## config.mk

```make
export PLATFORM = ihp-sg13g2
export DESIGN_NAME = banner_sequencer
export DESIGN_NICKNAME = d
export VERILOG_FILES = /design/src/rtl/banner_sequencer.sv
export SDC_FILE = /design/constraint.sdc
export NUM_CORES = 1
export LEC_CHECK = 0
export ABC_CLOCK_PERIOD_IN_PS = 4400
export BUFFER_PORTS_ARGS = -buffer_cell sg13g2_buf_2
export CORE_MARGIN = 35
export CORE_UTILIZATION = 60
export CTS_CLUSTER_DIAMETER = 40
export DETAILED_ROUTE_END_ITERATION = 10
export GPL_TIMING_DRIVEN = 0
export PLACE_DENSITY = 0.83
export SYNTH_ARGS = -nofsm -noshare
export SYNTH_HDL_FRONTEND = slang
export SYNTH_SLANG_ARGS = --single-unit
export TNS_END_PERCENT = 100
```

## constraint.sdc

```tcl
create_clock -name clk_0 -period 4.4 [get_ports clk_0]
set_input_delay 0.44 -clock clk_0 [delete_from_list [all_inputs] [get_ports clk_0]]
set_output_delay 0.44 -clock clk_0 [all_outputs]
set_load 0.01 [all_outputs]
```

## src/rtl/banner_sequencer.sv

```systemverilog
// Title/countdown/game-over banner sequencer for the pong overlay.
// Optional pause support is compiled in with `define BANNER_PAUSE_EN.
module banner_sequencer #(
   parameter int unsigned COUNT_FRAMES = 60,
   parameter int unsigned GO_FRAMES    = 30,
   parameter int unsigned BLINK_FRAMES = 30,
   parameter int unsigned OVER_FRAMES  = 300,
   parameter int unsigned CHAR_PITCH   = 28
) (
   input  logic       clk_0,
   input  logic       rst,
   input  logic       frame_tick,
   input  logic       start,
   input  logic       game_over,
   input  logic       winner,
   input  logic       pause,
   output logic [3:0] msg_sel,
   output logic       msg_visible,
   output logic [9:0] x_pos,
   output logic [9:0] y_pos,
   output logic       play_en
);

   localparam int unsigned CNT_W = 16;

   typedef enum logic [2:0] {
      ATTRACT, COUNT3, COUNT2, COUNT1, GO, PLAY, OVER, PAUSED
   } state_t;

   state_t           state, state_nxt;
   logic [CNT_W-1:0] frame_cnt, blink_cnt;
   logic             start_pend, over_pend, winner_pend;
   logic             start_hit, over_hit, start_eff, over_eff, winner_eff;
   logic             blink_wrap;
   logic [3:0]       sel_nxt;
   logic             vis_nxt, play_nxt;
   logic [9:0]       x_nxt;

   // Centre the string on a 640-pixel line; 0 when nothing is shown.
   function automatic logic [9:0] x_of(input logic [3:0] sel);
      int unsigned len;
      case (sel)
         4'd1:             len = 11;
         4'd2, 4'd3, 4'd4: len = 1;
         4'd5:             len = 2;
         4'd6, 4'd7:       len = 7;
         4'd8:             len = 6;
         default:          len = 0;
      endcase
      if (len == 0) return '0;
      return 10'((640 - len * CHAR_PITCH) / 2);
   endfunction

   always_comb begin
      start_hit  = start && (state == ATTRACT || state == OVER);
      over_hit   = game_over && (state == PLAY);
      start_eff  = start_pend | start_hit;
      over_eff   = over_pend | over_hit;
      winner_eff = over_hit ? winner : winner_pend;
      blink_wrap = (blink_cnt == CNT_W'(BLINK_FRAMES - 1));
   end

`ifdef BANNER_PAUSE_EN
   logic pause_pend, pause_hit, pause_eff;

   always_comb begin
      pause_hit = pause && (state == PLAY || state == PAUSED);
      pause_eff = pause_pend | pause_hit;
   end
`else
   logic unused_pause;
   assign unused_pause = pause;
`endif

   always_ff @(posedge clk_0 or posedge rst) begin
      if (rst) begin
         state       <= ATTRACT;
         frame_cnt   <= '0;
         blink_cnt   <= '0;
         start_pend  <= 1'b0;
         over_pend   <= 1'b0;
         winner_pend <= 1'b0;
`ifdef BANNER_PAUSE_EN
         pause_pend  <= 1'b0;
`endif
         msg_sel     <= 4'd1;
         msg_visible <= 1'b1;
         x_pos       <= x_of(4'd1);
         y_pos       <= 10'd224;
         play_en     <= 1'b0;
      end else begin
         y_pos <= 10'd224;
         // winner is data, not a pending flag: it must survive the PLAY->OVER change
         if (over_hit) winner_pend <= winner;
         if (frame_tick && state_nxt != state) begin
            state      <= state_nxt;
            frame_cnt  <= '0;
            blink_cnt  <= '0;
            start_pend <= 1'b0;
            over_pend  <= 1'b0;
`ifdef BANNER_PAUSE_EN
            pause_pend <= 1'b0;
`endif
         end else begin
            if (frame_tick) begin
               frame_cnt <= frame_cnt + 1'b1;
               blink_cnt <= blink_wrap ? '0 : blink_cnt + 1'b1;
            end
            start_pend <= start_eff;
            over_pend  <= over_eff;
`ifdef BANNER_PAUSE_EN
            pause_pend <= pause_eff;
`endif
         end
         if (frame_tick) begin
            msg_sel     <= sel_nxt;
            msg_visible <= vis_nxt;
            x_pos       <= x_nxt;
            play_en     <= play_nxt;
         end
      end
   end

   always_comb begin
      state_nxt = state;
      if (frame_tick) begin
         case (state)
            ATTRACT: if (start_eff) state_nxt = COUNT3;
            COUNT3:  if (frame_cnt == CNT_W'(COUNT_FRAMES - 1)) state_nxt = COUNT2;
            COUNT2:  if (frame_cnt == CNT_W'(COUNT_FRAMES - 1)) state_nxt = COUNT1;
            COUNT1:  if (frame_cnt == CNT_W'(COUNT_FRAMES - 1)) state_nxt = GO;
            GO:      if (frame_cnt == CNT_W'(GO_FRAMES - 1)) state_nxt = PLAY;
`ifdef BANNER_PAUSE_EN
            PLAY: begin
               if (over_eff)       state_nxt = OVER;
               else if (pause_eff) state_nxt = PAUSED;
            end
            PAUSED:  if (pause_eff) state_nxt = COUNT3;
`else
            PLAY:    if (over_eff) state_nxt = OVER;
`endif
            OVER: begin
               if (start_eff)                                   state_nxt = COUNT3;
               else if (frame_cnt == CNT_W'(OVER_FRAMES - 1)) state_nxt = ATTRACT;
            end
            default: state_nxt = ATTRACT;
         endcase
      end
   end

   always_comb begin
      sel_nxt  = '0;
      play_nxt = 1'b0;
      case (state_nxt)
         ATTRACT: sel_nxt = 4'd1;
         COUNT3:  sel_nxt = 4'd2;
         COUNT2:  sel_nxt = 4'd3;
         COUNT1:  sel_nxt = 4'd4;
         GO:      sel_nxt = 4'd5;
         PLAY:    play_nxt = 1'b1;
         OVER:    sel_nxt = 4'd6 + {3'b000, winner_eff};
`ifdef BANNER_PAUSE_EN
         PAUSED:  sel_nxt = 4'd8;
`endif
         default: sel_nxt = '0;
      endcase
      x_nxt = x_of(sel_nxt);
      if (state_nxt == ATTRACT || state_nxt == OVER) begin
         if (state_nxt != state) vis_nxt = 1'b1;
         else if (blink_wrap)    vis_nxt = ~msg_visible;
         else                    vis_nxt = msg_visible;
      end else begin
         vis_nxt = (sel_nxt != 4'd0);
      end
   end

endmodule

```

==> results.toml, run 1 <==
[detailed_routing]
viasPerCell = 5.94
wl_per_cell_um = 23.5
vias = 2253
route.metal4.wl_um = 273
antenna_left = 0
wirelength_um = 8920
route.metal3.wl_um = 3840
drt_iter0_markers = 121
drtPass1Iterations = 4
wl_metal2_um = 4780
drc_errors = 0

[clocking]
cts_sinks = 50
insertion_delay_ns = 0.23
numCtsBuffers = 9
path_clk_slew_ns = 0.05
ctsHoldBuffers = 0
cts-resized-gates = 0
cts_root_buffer = "buf_4"
htreeDepth = 3
cts_tree = "built"
cts_buffer_depth = 2
postCtsSetupBuffers = 0

[die]
fp.dieArea_um2 = 26100
fp.coreArea_um2 = 7930
start_util = 0.635
rows = 23
ioPinCount = 33
die_h_um = 162
die_w_um = 162
num_tap_cells = 0

[logic_synthesis]
synthFlopType = "dfrbpq_1"
synth-seq-area-share = 0.486
synth_cell_type_count = 34
synthMuxAreaShare = 0.0252
yosysTopAreaCellShare = 0.486
synth_comb_area_leader = "simple AND/OR/NAND/NOR gates"
synth-compound-area-share = 0.0735
ys_top_cells_by_count = "dfrbpq_1 (50), nor2_1 (44), nand2_1 (23)"
yosysTopAreaCell = "dfrbpq_1"
ys.warnings.count = 1
synth_area_leaders = "dfrbpq_1 (49%), nor2_1 (6.3%), xor2_1 (5.5%)"
syn_area_per_cell_um2 = 15.9
yosysMostFrequentCell = "dfrbpq_1"
synth_xor_area_frac = 0.0865
netlist_instances = 316
syn_area_um2 = 5030
synth_simple_gate_area_frac = 0.256
ys_seq_elements = 50

[sta]
fanout_violations = 0
relSlewSlack = 0.905
finalSetupViolations = 0
skew_ns = 0.00492
fin_crit_ns = 2.13
fin_crit_sh = 0.485
setup_tns_ns = 0
hold_violations = 0
tightest_slew_ns = 0.239
rsz0062_at_grt = "no"
fmax_ghz = 0.469
final_max_slew_viol_count = 0

[setup_path]
r2r_end = "frame_cnt[8]"
critPathKind = "reg -> reg"
r2r_start = "state[1]"
worst_setup_path_start_kind = "flop"
worstRegToRegCells = 13
cp_max_fo = 8
crit_path_end = "frame_cnt[8]"
timing.critical_path.arrival_ns = 2.25
end_kind = "flop"
worstSetupStartpoint = "state[1]"
worstPathRequired_ns = 4.51
r2r_setup_slack_ns = 2.27

[power_and_ir_drop]
leakagePower_nw = 175
comb_power_share = 0.328
p_seq_frac = 0.549
power_switching_w = 0.000424
switching_share = 0.292
max-vdd-ir-drop_uv = 2590
power_density_nw_per_um2 = 260
totalPowerFinal_w = 0.00145
power_frac_clock = 0.123
internal_power_w = 0.00103

[final_layout]
area_growth_pct = 10.8
antenna_cells = 0
nNetsFinal = 382
drive_above_1_share = 0.116

[grt]
track_usage = 0.0468
antenna_found_initial = 0
grt_pass1_vias = 2292
grt_overflow = 0
grt_pass1_wl_um = 14200
grt_max_degree = 9

[job]
cap_violations = 0

[placed_design]
numPortBuffers = 17
routabilityCongestion = 0.516
dpl.hpwl_um = 6910

[worst_hold_path]
holdCritPathClass = "reg -> reg"

[status]
status = "complete, no violations"
-- worst max-delay path, cell delays in order, from the launching register on --
cell	delay, ns
dfrbpq_1	0.18
buf_4	0.08
buf_1	0.13
nor2b_1	0.21
nand3_1	0.15
nor4_2	0.19
nor3_1	0.10
mux2_1	0.16
nor2_2	0.07
nor2_2	0.09
buf_1	0.24
buf_4	0.17
buf_1	0.18
nor2_1	0.08
-- final cells by class --
| type | count | area (µm²) |
|---|---|---|
| plain buffers | 24 | 221 |
| clock buffers | 9 | 131 |
| clock inverters | 6 | 32.7 |
| fillers | 374 | 2350 |
| inverters | 23 | 127 |
| multi-input cells | 217 | 2220 |
| flip-flops and latches | 50 | 2450 |
| tie cells | 13 | 94.3 |
| repair buffers | 37 | 299 |
-- cells by family after synthesis --
family / after synthesis
AND/OR/NAND/NOR: 142
flip-flops: 50
buffers and inverters: 47
AO/OA/AOI/OAI: 38
XOR/XNOR: 30
multiplexers: 7
other: 2
-- state kept, by name, summed over array words and instances (netlist names), 3 cells and up --
name and cells:
frame_cnt 16, x_pos 7, state 3, blink_cnt 16, msg_sel 3
-- worst min-delay path by stage --
stage,startpoint,end,slack [ns],cells past startpoint
after floorplan,x_pos[5],x_pos[5],0.27,2
after global placement,over_pend,over_pend,0.28,2
after detailed placement,play_en,play_en,0.29,2
after CTS,play_en,play_en,0.30,2
after global routing,x_pos[8],x_pos[8],0.32,2
final,x_pos[6],x_pos[6],0.30,2
-- layout by cell type, fill, tap and decap left out, types with 13 or more instances in the layout --
| cell | count |
|---|---|
| buf_1 | 38 |
| xor2_1 | 19 |
| nand3_1 | 16 |
| dfrbpq_1 | 50 |
| nor2_1 | 44 |
| o21ai_1 | 21 |
| nand2_1 | 23 |
| buf_2 | 18 |
| inv_1 | 28 |
| buf_4 | 13 |
-- through the flow --
| step | cells | setup WS, ns | hold WS, ns | area (µm²) | utilization |
|---|---|---|---|---|---|
| after floorplan | 327 | 2.68 | 0.268 | 5110 | - |
| after global placement | 344 | 2.52 | 0.279 | 5270 | 0.665 |
| after detailed placement | 364 | 2.24 | 0.286 | 5410 | 0.683 |
| after CTS | 379 | 2.30 | 0.302 | 5580 | 0.703 |
| after global routing | 379 | 2.08 | 0.322 | 5580 | 0.703 |
| final | 379 | 2.27 | 0.301 | 5580 | 0.703 |
-- layer usage --
| metal | vias up | part of all wire | track usage |
|---|---|---|---|
| Metal1 | 1201 | - | - |
| Metal5 | - | 0.0040 | 0 |
| Metal4 | 3 | 0.031 | 0 |
| Metal2 | 999 | 0.54 | 0.121 |
| Metal3 | 50 | 0.43 | 0.0714 |
-- power by group through the flow --
stage               registers [W]  logic, W  clock network [W]
floorplan                0.000798  0.000328                  0
detailed placement       0.000805  0.000470                  0
finish                   0.000797  0.000477           0.000179
global placement         0.000803  0.000438                  0
global route             0.000804  0.000528           0.000201
CTS                      0.000797  0.000474           0.000183
Note: power is estimated with default switching activity, not from simulation.
==> run 2: changes to the inputs <==
--- a/config.mk
+++ b/config.mk
@@ -5,14 +5,14 @@
 export SDC_FILE = /design/constraint.sdc
 export NUM_CORES = 1
 export LEC_CHECK = 0
-export ABC_CLOCK_PERIOD_IN_PS = 4400
+export ABC_CLOCK_PERIOD_IN_PS = 1800
 export BUFFER_PORTS_ARGS = -buffer_cell sg13g2_buf_2
 export CORE_MARGIN = 35
-export CORE_UTILIZATION = 60
+export CORE_UTILIZATION = 53
 export CTS_CLUSTER_DIAMETER = 40
 export DETAILED_ROUTE_END_ITERATION = 10
 export GPL_TIMING_DRIVEN = 0
-export PLACE_DENSITY = 0.83
+export PLACE_DENSITY = 0.78
 export SYNTH_ARGS = -nofsm -noshare
 export SYNTH_HDL_FRONTEND = slang
 export SYNTH_SLANG_ARGS = --single-unit
==> constraint.sdc (replaced) <==
create_clock -name clk_0 -period 1.8 [get_ports clk_0]
set_input_delay 0.18 -clock clk_0 [delete_from_list [all_inputs] [get_ports clk_0]]
set_output_delay 0.18 -clock clk_0 [all_outputs]
set_load 0.01 [all_outputs]
==> run 2 against run 1 <==
Die area up 7.4%. Flip-flop and latch count is the same. Fmax increased by 23%. Final area rose by 3.7%. Final cell count rose by 3.4%. First-iteration DRC count is 0.83% lower.
==> results.toml, run 2 (synthesized netlist as in run 1, its figures left out) <==
[status]
status = "complete, no violations"

[sta]
finalSetupViolations = 0
fin_crit_ns = 1.74
skew_ns = 0.00519
final_max_slew_viol_count = 0
fin_crit_sh = 0.967
hold_violations = 0
rsz0062_at_grt = "yes"
tightest_slew_ns = 0.237
fanout_violations = 0
setup_tns_ns = 0
relSlewSlack = 0.906
fmax_ghz = 0.574

[setup_path]
r2r_setup_slack_ns = 0.06
worstPathRequired_ns = 1.93
end_kind = "flop"
cp_max_fo = 8
r2r_start = "frame_cnt[9]"
crit_top_cell = "o21ai_1"
crit_path_max_incr_delay_ns = 0.25
crit_slowest_cell = "and4_2"
cp_cell_sequence = "nor4_2 > and4_2 > buf_1 > a21oi_2 > o21ai_1 > o21ai_1 > buf_4 > buf_4 > xor2_1 > o21ai_1 > mux2_1"
r2r_end = "msg_visible"
worst_setup_path_start_kind = "flop"
critPathKind = "reg -> reg"
timing.critical_path.arrival_ns = 1.87
worstRegToRegCells = 11

[final_layout]
antenna_cells = 0
num-fill-cells = 485
area_growth_pct = 14.9
final_common_cell = "dfrbpq_1"
layout_common_cells = "dfrbpq_1 (46), nor2_1 (44), buf_1 (43)"
instances_no_fill = 392
nNetsFinal = 395
regArea_um2 = 2460
drive_above_1_share = 0.173
reg_top3 = "blink_cnt (16), frame_cnt (16), x_pos (7)"
multi_input_area_um2 = 2290

[detailed_routing]
wirelength_um = 9230
wl_per_cell_um = 23.5
vias = 2305
route.metal4.wl_um = 411
route.metal3.wl_um = 4190
wl_metal2_um = 4630
antenna_left = 0
drc_errors = 0
viasPerCell = 5.88
drtPass1Iterations = 4
drt_iter0_markers = 120

[placed_design]
routabilityCongestion = 0.510
numPortBuffers = 17
dpl.hpwl_um = 6990
dp.cells = 364

[die]
num_tap_cells = 0
rows = 25
fp.dieArea_um2 = 28000
die_h_um = 167
fp.coreArea_um2 = 9160
ioPinCount = 33
start_util = 0.550
die_w_um = 167

[grt]
grt_overflow = 0
antenna_found_initial = 0
track_usage = 0.0442
grt_pass1_vias = 2289
grt_max_degree = 9
grt_pass1_wl_um = 14400

[clocking]
path_clk_slew_ns = 0.05
cts_sinks = 50
cts_root_buffer = "buf_4"
cts_buffer_depth = 2
htreeDepth = 3
insertion_delay_ns = 0.24
numCtsBuffers = 9
cts_tree = "built"

[worst_hold_path]
hp-start = "winner"
hold_end = "winner_pend"
worstHoldPathCells = 2
holdCritPathClass = "in -> reg"

[power_and_ir_drop]
max-vdd-ir-drop_uv = 7170
leakagePower_nw = 236
power_density_nw_per_um2 = 643

[job]
cap_violations = 0
run 2: changes by cell type in the layout (fill, tap and decap cells not counted), sizes merged:
cell	delta
buf	+13
run 2: timing repair:
action	CTS	global route
hold buffers	0	0
setup buffers	2	11
pin swaps	5	9
resized for setup	15	12
endpoints found under the setup margin	26	20
run 2: final cells by class:
type / count / area share
Multi-Input combinational cell: 217 / 0.396
Tie cell: 13 / 0.0163
Buffer: 24 / 0.0383
Clock buffer: 9 / 0.0226
Sequential cell: 50 / 0.425
Inverter: 23 / 0.0220
Timing Repair Buffer: 50 / 0.0749
Clock inverter: 6 / 0.00564
run 2: metrics by stage:
step | cell area, µm² | worst slack, ns | total power, W | hold WS (ns) | utilization
6_report | 5790 | 0.0586 | 0.00372 | 0.152 | 0.631
2_1_floorplan | 5110 | 0.328 | 0.00275 | 0.268 | -
5_1_grt | 5790 | -0.0340 | 0.00392 | 0.134 | 0.631
4_1_cts | 5650 | 0.00614 | 0.00363 | 0.149 | 0.617
3_3_place_gp | 5270 | 0.0478 | 0.00304 | 0.281 | 0.575
3_5_place_dp | 5410 | -0.300 | 0.00312 | 0.281 | 0.591
run 2: worst max path at each step:
stage	slack, ns	startpoint	endpoint
floorplan	0.33	frame_cnt[0]	msg_visible
global placement	0.05	frame_cnt[0]	frame_cnt[9]
detailed placement	-0.30	state[1]	frame_cnt[9]
CTS	0.006	frame_cnt[9]	msg_visible
global route	-0.03	state[0]	msg_visible
finish	0.06	frame_cnt[9]	msg_visible
run 2: where the power goes:
part	switching (W)	internal, W
logic	0.000733	0.000593
registers	0.000106	0.00184
clock network	0.000254	0.000194
total	0.00109	0.00263
run 2: critical path, delay by kind of cell, from the launching register on:
kind | cells | cell delay, ns
AND/OR/NAND/NOR | 2 | 0.45
buffers and inverters | 3 | 0.27
flip-flops | 1 | 0.21
AO/OA/AOI/OAI | 4 | 0.41
XOR/XNOR | 1 | 0.11
multiplexers | 1 | 0.18
run 2: routing by layer:
metal / global-route usage / part of all wire / vias up
Metal2: 0.112 / 0.50 / 1014
Metal5: 0 / 0 / -
Metal4: 0 / 0.045 / 0
Metal3: 0.0689 / 0.45 / 70
Metal1: - / - / 1221
==> run 3: changes to the inputs <==
--- a/config.mk
+++ b/config.mk
@@ -12,7 +12,7 @@
 export CTS_CLUSTER_DIAMETER = 40
 export DETAILED_ROUTE_END_ITERATION = 10
 export GPL_TIMING_DRIVEN = 0
-export PLACE_DENSITY = 0.78
+export PLACE_DENSITY = 0.77
 export SYNTH_ARGS = -nofsm -noshare
 export SYNTH_HDL_FRONTEND = slang
 export SYNTH_SLANG_ARGS = --single-unit
==> run 3 against run 2 <==
Wire length is 3.3% lower. Sequential power hardly changed. Final area barely moved.
==> results.toml, run 3 (synthesized netlist as in run 1, its figures left out) <==
[setup_path]
path_delay_family = "simple AND/OR/NAND/NOR gates"
worstPathRequired_ns = 1.93
cp_num_buf_inv = 3
timing.critical_path.arrival_ns = 1.83
crit_path_max_incr_delay_ns = 0.22
cp_cell_sequence = "nor4_2 > nand4_1 > buf_2 > nor4_2 > nor3_1 > o21ai_1 > buf_4 > buf_4 > xor2_1 > o21ai_1 > mux2_1"
worst_setup_path_start_kind = "flop"
crit_slowest_cell = "dfrbpq_2"
end_kind = "flop"
cp_max_fo = 8
critPathKind = "reg -> reg"

[final_layout]
area_growth_pct = 15.0
final_common_cell = "dfrbpq_1"
reg_top3 = "blink_cnt (16), frame_cnt (16), x_pos (7)"
antenna_cells = 0
nNetsFinal = 396
drive_above_1_share = 0.163
layout_common_cells = "dfrbpq_1 (47), buf_1 (44), nor2_1 (44)"
instances_no_fill = 393

[grt]
grt_pass1_vias = 2363
grt_max_degree = 9
grt_pass1_wl_um = 14600
track_usage = 0.0438
antenna_found_initial = 0
grt_overflow = 0

[clocking]
ctsHoldBuffers = 0
path_clk_slew_ns = 0.05
cts_tree = "built"
cts_root_buffer = "buf_4"
cts_sinks = 50
numCtsBuffers = 9
htreeDepth = 3
cts_buffer_depth = 2
insertion_delay_ns = 0.24

[sta]
skew_ns = 0.00844
fin_crit_sh = 0.948
hold_slack_ns = 0.152
fmax_ghz = 0.586
relSlewSlack = 0.906
finalSetupViolations = 0
hold_violations = 0
tightest_slew_ns = 0.235
final_max_slew_viol_count = 0
rsz0062_at_grt = "yes"
fin_crit_ns = 1.71
fanout_violations = 0

[detailed_routing]
drt_iter0_markers = 128
antenna_left = 0
drc_errors = 0
drtPass1Iterations = 4
vias = 2298
wl_per_cell_um = 22.7
wirelength_um = 8920
viasPerCell = 5.85

[worst_hold_path]
holdCritPathClass = "in -> reg"

[die]
fp.dieArea_um2 = 28000
rows = 25
num_tap_cells = 0
die_w_um = 167
fp.coreArea_um2 = 9160
ioPinCount = 33
die_h_um = 167
start_util = 0.550

[power_and_ir_drop]
leakagePower_nw = 239
switching_share = 0.292
max-vdd-ir-drop_uv = 6560
comb_power_share = 0.356
power_density_nw_per_um2 = 642
p_seq_frac = 0.524
internal_power_w = 0.00263
power_frac_clock = 0.120
power_switching_w = 0.00109

[placed_design]
dp.cells = 364
numPortBuffers = 17
routabilityCongestion = 0.519
dpl.hpwl_um = 6860

[status]
status = "complete, no violations"

[job]
cap_violations = 0
## run 3: path summary, 6_finish.rpt
check | start | slack [ns] | end | depth (start not counted)
setup reg to reg | frame_cnt[12] | 0.09 | msg_visible | 11
setup / recovery | frame_cnt[12] | 0.09 | msg_visible | 11
max in group asynchronous | rst | 0.91 | frame_cnt[13] | 6
min in group asynchronous | rst | 0.40 | msg_sel[2] | 4
hold / removal | winner | 0.15 | winner_pend | 2
hold reg to reg | play_en | 0.30 | play_en | 2
## run 3: through the flow
stage / util / setup slack, ns / total power [W] / instance area [µm²] / setup TNS [ns]
global placement: 0.575 / 0.0548 / 0.00304 / 5270 / 0
global route: 0.632 / -0.00197 / 0.00392 / 5790 / -0.00197
CTS: 0.617 / 0.00752 / 0.00362 / 5660 / 0
floorplan: - / 0.328 / 0.00275 / 5110 / 0
finish: 0.632 / 0.0944 / 0.00372 / 5790 / 0
detailed placement: 0.591 / -0.295 / 0.00312 / 5410 / -4.81
## run 3: layer usage
layer | global-route usage | vias up | routed length [µm]
Metal1 | - | 1228 | -
Metal2 | 0.110 | 1031 | 4710
Metal3 | 0.0692 | 39 | 4010
Metal4 | 0 | 0 | 201
Metal5 | 0 | - | 0
## run 3: worst register-to-register path, stage by stage, from the launching register on
cell and delay (ns):
dfrbpq_2 0.22, nor4_2 0.20, nand4_1 0.14, buf_2 0.12
nor4_2 0.14, nor3_1 0.06, o21ai_1 0.10, buf_4 0.12
buf_4 0.11, xor2_1 0.10, o21ai_1 0.12, mux2_1 0.18
## run 3: cell type report
cell class | instances | area [µm²]
fillers | 472 | 3370
tie cells | 13 | 94.3
multi-input cells | 217 | 2280
clock inverters | 6 | 32.7
flip-flops and latches | 50 | 2450
inverters | 23 | 131
plain buffers | 24 | 221
repair buffers | 51 | 446
clock buffers | 9 | 131
## run 3: power groups by stage
| stage | Combinational (W) | Sequential, W | Clock (W) |
|---|---|---|---|
| after floorplan | 0.000803 | 0.00195 | 0 |
| after global placement | 0.00108 | 0.00196 | 0 |
| after detailed placement | 0.00116 | 0.00196 | 0 |
| after CTS | 0.00122 | 0.00195 | 0.000451 |
| after global routing | 0.00146 | 0.00197 | 0.000495 |
| final | 0.00132 | 0.00195 | 0.000448 |
## run 3: repair_timing
action / 4_1_cts / 5_1_grt
pin swaps: 3 / 7
endpoints found under the hold margin: 0 / 0
setup buffers: 3 / 11
endpoints found under the setup margin: 24 / 24
gates resized for setup: 14 / 11
